### config.mk
export PLATFORM = ihp-sg13g2
export DESIGN_NAME = rv_fetch_unit
export DESIGN_NICKNAME = d
export VERILOG_FILES = /design/src/rtl/rv_fetch_unit.sv
export SDC_FILE = /design/constraint.sdc
export NUM_CORES = 1
export LEC_CHECK = 0
export BUFFER_PORTS_ARGS = -buffer_cell sg13g2_buf_1
export CAP_MARGIN = 20
export CORE_MARGIN = 18
export CORE_UTILIZATION = 53
export DETAILED_ROUTE_END_ITERATION = 7
export GPL_TIMING_DRIVEN = 0
export PLACE_DENSITY = 0.75
export SETUP_SLACK_MARGIN = 0.05
export SKIP_LAST_GASP = 1
export SLEW_MARGIN = 20
export SYNTH_ARGS = -nofsm -noshare
export SYNTH_HDL_FRONTEND = slang
export SYNTH_SLANG_ARGS = --single-unit
### constraint.sdc
create_clock -name clk -period 2.7 [get_ports clk]
set_clock_uncertainty 0.15 [all_clocks]
set_input_delay 0.54 -clock clk [delete_from_list [all_inputs] [get_ports clk]]
set_output_delay 0.54 -clock clk [all_outputs]
set_load 0.03 [all_outputs]
### src/rtl/rv_fetch_unit.sv
// ---------------------------------------------------------------------------
// rv_fetch_unit
//   Instruction-fetch front end for the RV32 core. A PC sequencer issues
//   word-aligned requests to instruction memory under a credit rule. The rule
//   allows no more requests in flight than there is free prefetch FIFO space.
//   Returned words are tagged with their PC, queued, and presented to decode.
//   A redirect flushes the FIFO and discards responses that are still in flight.
//
//   State table
//     state   | meaning
//     --------+-------------------------------------------------------------
//     ST_RUN  | normal fetching; requests issue while credit is available
//     ST_HALT | last redirect target was misaligned; no requests issue
//
// Ports
//   clk             in   clock, rising edge
//   n_rst           in   asynchronous active-low reset
//   imem_req_valid  out  fetch request valid
//   imem_req_ready  in   memory accepts the request this cycle
//   imem_req_addr   out  word-aligned fetch address
//   imem_rsp_valid  in   response valid (in request order, >=1 cycle later)
//   imem_rsp_data   in   instruction word
//   instr_valid     out  FIFO head valid
//   instr_ready     in   decode consumes the head
//   instr           out  head instruction
//   instr_pc        out  PC of the head instruction
//   redirect_valid  in   single-cycle redirect request
//   redirect_pc     in   redirect target
//   err_misaligned  out  last redirect target was not word aligned
// ---------------------------------------------------------------------------
module rv_fetch_unit #(
  parameter int               XLEN       = 32,
  parameter int               FIFO_DEPTH = 4,
  parameter logic [XLEN-1:0]  RESET_PC   = '0
) (
  input  logic             clk,
  input  logic             n_rst,
  output logic             imem_req_valid,
  input  logic             imem_req_ready,
  output logic [XLEN-1:0]  imem_req_addr,
  input  logic             imem_rsp_valid,
  input  logic [XLEN-1:0]  imem_rsp_data,
  output logic             instr_valid,
  input  logic             instr_ready,
  output logic [XLEN-1:0]  instr,
  output logic [XLEN-1:0]  instr_pc,
  input  logic             redirect_valid,
  input  logic [XLEN-1:0]  redirect_pc,
  output logic             err_misaligned
);

  localparam int CNT_W = $clog2(FIFO_DEPTH + 1);
  localparam int PTR_W = $clog2(FIFO_DEPTH);

  typedef enum logic {
    ST_RUN  = 1'b0,
    ST_HALT = 1'b1
  } state_t;

  state_t state;
  state_t state_nxt;
  logic   run;

  logic [XLEN-1:0]  fetch_pc;
  logic [XLEN-1:0]  rsp_pc;
  logic [CNT_W-1:0] outstanding_cnt;
  logic [CNT_W-1:0] drop_cnt;
  logic [CNT_W-1:0] fifo_count;
  logic [PTR_W-1:0] rd_ptr;
  logic [PTR_W-1:0] wr_ptr;

  logic [XLEN-1:0]  fifo_instr [FIFO_DEPTH];
  logic [XLEN-1:0]  fifo_pc    [FIFO_DEPTH];

  logic [XLEN-1:0]  redirect_aligned;
  logic [CNT_W:0]   credit_used;
  logic             req_fire;
  logic             push;
  logic             pop;

  assign redirect_aligned = {redirect_pc[XLEN-1:2], 2'b00};

  // ---------------- FSM: state register ----------------
  always_ff @(posedge clk or negedge n_rst) begin
    if (!n_rst) begin
      state <= ST_RUN;
    end else begin
      state <= state_nxt;
    end
  end

  // ---------------- FSM: next state ----------------
  always_comb begin
    state_nxt = state;
    if (redirect_valid) begin
      state_nxt = (redirect_pc[1:0] != 2'b00) ? ST_HALT : ST_RUN;
    end
  end

  // ---------------- FSM: outputs ----------------
  always_comb begin
    run            = (state == ST_RUN);
    err_misaligned = (state == ST_HALT);
  end

  // Every word in flight already owns a FIFO slot, so a push can never hit a
  // full FIFO. The n_rst term keeps the request low while reset is held.
  assign credit_used    = {1'b0, fifo_count} + {1'b0, outstanding_cnt};
  assign imem_req_valid = n_rst & run & ~redirect_valid &
                          (credit_used < (CNT_W+1)'(FIFO_DEPTH));
  assign imem_req_addr  = fetch_pc;
  assign req_fire       = imem_req_valid & imem_req_ready;

  // A response that arrives in the redirect cycle is stale by definition.
  assign push = imem_rsp_valid & ~redirect_valid & (drop_cnt == '0);
  assign pop  = instr_ready & (fifo_count != '0) & ~redirect_valid;

  always_ff @(posedge clk or negedge n_rst) begin
    if (!n_rst) begin
      fetch_pc        <= RESET_PC;
      rsp_pc          <= RESET_PC;
      outstanding_cnt <= '0;
      drop_cnt        <= '0;
      fifo_count      <= '0;
      rd_ptr          <= '0;
      wr_ptr          <= '0;
    end else begin
      if (redirect_valid) begin
        fetch_pc <= redirect_aligned;
      end else if (req_fire) begin
        fetch_pc <= fetch_pc + XLEN'(4);
      end

      // The outstanding count follows the memory itself, so it keeps counting
      // through redirects and includes responses that will be dropped.
      case ({req_fire, imem_rsp_valid})
        2'b10:   outstanding_cnt <= outstanding_cnt + CNT_W'(1);
        2'b01:   outstanding_cnt <= outstanding_cnt - CNT_W'(1);
        default: outstanding_cnt <= outstanding_cnt;
      endcase

      if (redirect_valid) begin
        drop_cnt <= outstanding_cnt - CNT_W'(imem_rsp_valid);
      end else if (imem_rsp_valid && (drop_cnt != '0)) begin
        drop_cnt <= drop_cnt - CNT_W'(1);
      end

      if (redirect_valid) begin
        rsp_pc <= redirect_aligned;
      end else if (push) begin
        rsp_pc <= rsp_pc + XLEN'(4);
      end

      if (redirect_valid) begin
        fifo_count <= '0;
        rd_ptr     <= '0;
        wr_ptr     <= '0;
      end else begin
        if (push) begin
          wr_ptr <= wr_ptr + PTR_W'(1);
        end
        if (pop) begin
          rd_ptr <= rd_ptr + PTR_W'(1);
        end
        case ({push, pop})
          2'b10:   fifo_count <= fifo_count + CNT_W'(1);
          2'b01:   fifo_count <= fifo_count - CNT_W'(1);
          default: fifo_count <= fifo_count;
        endcase
      end
    end
  end

  // Storage carries no reset; validity is tracked by fifo_count alone.
  always_ff @(posedge clk) begin
    if (push) begin
      fifo_instr[wr_ptr] <= imem_rsp_data;
      fifo_pc[wr_ptr]    <= rsp_pc;
    end
  end

  assign instr_valid = (fifo_count != '0);
  assign instr       = fifo_instr[rd_ptr];
  assign instr_pc    = fifo_pc[rd_ptr];

endmodule

# Word-level counts from Yosys, hierarchy flattened
# Memories as Yosys holds them, arrays and structs flattened.
# Cells that the tools add are included.
[word_totals]
reg_bits = 78
ram_bits = 256
n_memories = 2
[op_classes]
addsub = 11
n_lt_le_gt_ge = 1
n_eq_ne = 4
mux = 16
bitwise = 10
n_reduce_logical = 11
[memory_table]
columns = ["name", "depth", "width", "rd", "rd_clocked_by_memory_dff", "wr", "line", "text"]
rows = [
  ["fifo_instr", 4, 32, 1, 0, 1, "72", "logic [XLEN-1:0] fifo_instr [FIFO_DEPTH];"],
  ["fifo_pc", 4, 32, 1, 0, 1, "73", "logic [XLEN-1:0] fifo_pc [FIFO_DEPTH];"],
]
[ops]
columns = ["operator", "count"]
rows = [
  ["32-bit two-way mux", 4],
  ["32-bit by 3-bit adder with 32-bit output (second input constant)", 2],
  ["3-bit case mux with 2 select lines", 2],
  ["2-bit nonzero test", 6],
  ["3-bit two-way mux", 3],
  ["3-bit nonzero test", 3],
  ["3-bit by 1-bit subtractor with 3-bit output (second input constant)", 3],
  ["1-bit bitwise AND", 8],
  ["2-bit two-way mux", 4],
  ["3-bit by 1-bit adder with 3-bit output (second input constant)", 2],
  ["2-bit by 1-bit adder with 2-bit output (second input constant)", 2],
  ["3-bit by 3-bit adder with 4-bit output", 1],
  ["2-bit by 1-bit equality test with 1-bit output (second input constant)", 2],
  ["2-bit equality test (second input constant)", 2],
  ["4-bit by 3-bit less-than comparator with 1-bit output (second input constant)", 1],
  ["3-bit logical NOT", 1],
  ["1-bit two-way mux", 3],
  ["3-bit by 1-bit subtractor with 3-bit output", 1],
  ["1-bit NOT", 2],
  ["1-bit logical AND", 1],
]

# Depth between registers and ports, before layout
[depth]
ltp_word = 7
mapped_depth = 9

# Least setup slack after synthesis
# OpenSTA, ideal clock, no wires.
[synth_timing]
path_kind = "input to output"
start = "in redirect_valid"
end = "out imem_req_valid"
t_arrival_ps = 1457
required_ps = 2010
setup_slack_ps = 553
path_stages = 5
path_cell_list = "buf_2 -> inv_1 -> buf_1 -> nand3_1 -> nor4_1"
[synth_between]
elab_chain_len = 3
[synth_rtl]
columns = ["item", "line", "text"]
rows = [
  ["start, declared", "47", "input logic redirect_valid,"],
  ["1-bit NOT", "109", "assign imem_req_valid = n_rst & run & ~redirect_valid &"],
  ["1-bit bitwise AND (2 in series)", "109", ""],
  ["end, declared", "38", "output logic imem_req_valid,"],
]
# Every way passes these cells.

# Final worst setup path
# Same ends and word-level chain as after synthesis.

==> key figures <==
Die
  – Core Region: around 52000 sq um
  – Initial Utilization: 53.4%
  – Rows: 60
  – Tap cells: 0
  – IO Count: 169
  – Total die area: 69700 sq um
  – Die Height: 264 um
  – Die X: 264 um

Drt
  – DR WL/cell: 31.3 um
  – WL final: 52900 um
  – DR vias/cell: 5.98
  – Iter 0 DRT Violations: 490
  – Drt first pass iters: 5
  – Residual DRC count: 0
  – Final ANT Viol Nets: 0
  – Vias: 10.1k

Synthesis
  – Post-synth top area cell: dfrbpq_1
  – Top cells by area, synth: dfrbpq_1 (57%), mux2_1 (17%), mux4_1 (8.6%)
  – Syn Area/Cell: 24.1 sq um
  – Cells after Synth: 1141
  – #FFs+latches synth: 322
  – Number of library cell types mapped by synthesis: 34
  – Commonest cells in the netlist: dfrbpq_1 (322), mux2_1 (259), buf_1 (80)
  – Yosys warns: 1
  – Most frequent cell after synthesis: dfrbpq_1
  – Mapped cell area: around 28000 sq um
  – Synth top area share: 57.3%
  – Main flop type after synthesis: dfrbpq_1
  – Seq/Total Area, Yosys: 57.3%

Finish
  – Share of post-route cells with drive strength above 1: between 6 and 7%
  – Final Cell Area: 33600 sq um
  – Ant. Diodes: 0
  – Area Overhead vs Synth: 21.8%
  – Multi-input logic area: 10700 sq um
  – Sequential Area: about 16000 sq um
  – Number of nets in the layout: 1754
  – Fillers: 2312

Clocking
  – Clock Path Buffers: 3
  – Reg clk slew, reported paths: ~0.030 ns
  – Clock Latency Late Sink: 0.31 ns
  – CTS Root Cell: buf_8
  – # clock sinks: 322
  – CTS tree: done
  – H-tree levels: 3
  – CTS Buf Count: 50

STA
  – Final Setup Violations: 0
  – F_max: 403 MHz
  – Slew Limit Fails: 0
  – Min Tclk post-route: 2.48 ns
  – Max-fanout violation count: 0
  – Fin crit share: 91.9%
  – RSZ-0062 raised after global routing: false
  – Slew margin rel.: ~82%
  – Final Hold Vio Count: 0
  – Worst-Margin Slew: 0.446 ns
  – Sum of negative setup slack: 0 ns

Power
  – P_leak: 1370 nW
  – Post-layout total power: 0.0158 W
  – Peak supply drop: 0.00392 V
  – Pwr Density: 471 nW/um^2

Worst setup path
  – Nature of the critical path endpoint: output port
  – Critical Path RT: 2.01 ns
  – Max Fanout on Critical Path: 8
  – Worst Setup SP: redirect_valid
  – Reg2reg path depth: 10
  – Worst flop-to-flop path endpoint: fifo_instr[3][30]
  – Critical Path AT: 1.79 ns
  – Worst r2r src: drop_cnt[1]
  – Setup Crit Path Kind: in2out
  – Crit path launch type: input pin
  – R2R setup slack: between 0.5 and 0.6 ns

Hold path
  – Hold/Removal Path Class: reg2reg
  – Hold Path Origin: fifo_pc[1][16]
  – Worst hold path cell count: 2
  – Worst Hold End: fifo_pc[1][16]

Place
  – RePlAce Congestion: roughly 0.56
  – IO buf count: about 160
  – Placed inst area: 31100 sq um
  – Post-DP HPWL: between 40000 and 50000 um

Run status
  – Status: finished clean

Flow run
  – Max_cap viols: 0

GRT
  – Largest net degree at the start of global routing: 9
  – Metal2 Resource Use GR: 23.9%
  – Total gr overflow: 0
  – GR peak layer: Metal2
  – First-pass GRT wire length: between 80000 and 90000 um
  – Metal3 Resource Use GR: approximately 16%
  – Vias in the first global route: 11.0k
  – Metal4 global-route usage: 0.0993%
  – Total GRT Usage: 9.87%
  – Initial antenna violation count: 0
==> worst max-delay path, cell delays in order <==
cell     delay, ns
buf_2         0.08
buf_1         0.19
inv_2         0.14
buf_1         0.13
buf_1         0.22
nand3_1       0.12
nor4_1        0.16
buf_1         0.20
==> final cells by class <==
cell class,count,share of cell area [%]
buffer,114,2.82
clock buffer,58,7.25
inverter,22,0.362
multi-input combinational,681,31.9
sequential,322,47.0
tie,252,5.45
timing repair buffer,241,5.26
==> power breakdown <==
part | internal [W] | total, W | switching (W)
combinational | 0.00157 | 0.00322 | 0.00165
sequential | 0.00795 | 0.00831 | 0.000369
clock | 0.00287 | 0.00429 | 0.00142
total | 0.0124 | 0.0158 | 0.00344
==> stage by stage <==
step                utilization (%)  cells  hold WS, ns  setup WS [ns]
finish                         65.1   1690        0.133          0.218
global route                   65.1   1690        0.150         0.0697
CTS                            65.0   1690        0.134          0.119
detailed placement             60.3   1632        0.127        -0.0670
global placement               59.2   1554        0.121         -0.814
floorplan                         -   1391        0.112          0.553
==> layer usage <==
| metal | up-vias | wire (um) |
|---|---|---|
| Metal1 | 5279 | - |
| Metal2 | 4632 | 27400 |
| Metal3 | 194 | 24100 |
| Metal4 | 2 | 1320 |
| Metal5 | - | 6 |
==> flip-flops by register name (all words and copies together) (netlist names) <==
signal	flops
drop_cnt	3
outstanding_cnt	3
fifo_count	3
fifo_pc	120
imem_req_addr	30
rd_ptr	2
wr_ptr	2
fifo_instr	128
err_misaligned	1
rsp_pc	30
==> how the worst max path moves through the flow <==
stage                                   end
after floorplan              imem_req_valid
after global placement    imem_req_addr[10]
after detailed placement  fifo_instr[3][29]
after CTS                      instr_pc[16]
after global routing           instr_pc[11]
final                        imem_req_valid
==> cells in the final DEF (no fill, tap or decap), drive strengths merged <==
master / n
buf: 413
dfrbpq: 322
mux2: 259
tiehi: 248
o21ai: 69
mux4: 62
nand2: 61
xnor2: 31
nand3: 26
nand4: 24
inv: 22
nor4: 22
nor2: 17
xor2: 16
nor3: 15
nor2b: 13
and2: 10
nand2b: 9
and4: 9
a21oi: 9
or3: 7
a21o: 5
a22oi: 5
and3: 4
a221oi: 4
tielo: 4
or2: 2
or4: 1
nand3b: 1
==> cells by family after synthesis <==
| kind of cell | Yosys count | synth area share (%) |
|---|---|---|
| muxes | 321 | 25.6 |
| DFF | 322 | 57.3 |
| AOI/OAI and AO/OA | 92 | 3.23 |
| xor gates and xnor gates | 47 | 2.48 |
| buffers and inverters | 136 | 3.87 |
| and+or+nand+nor | 221 | 7.50 |
| other | 2 | 0.0527 |
==> what timing repair did <==
item                                    in CTS  in global routing
setup buffers                                0                  0
endpoints found under the setup margin      39                  2
gates resized for setup                      6                  2
hold buffers                                 0                  0
Note: power is estimated with default switching activity, not from simulation.
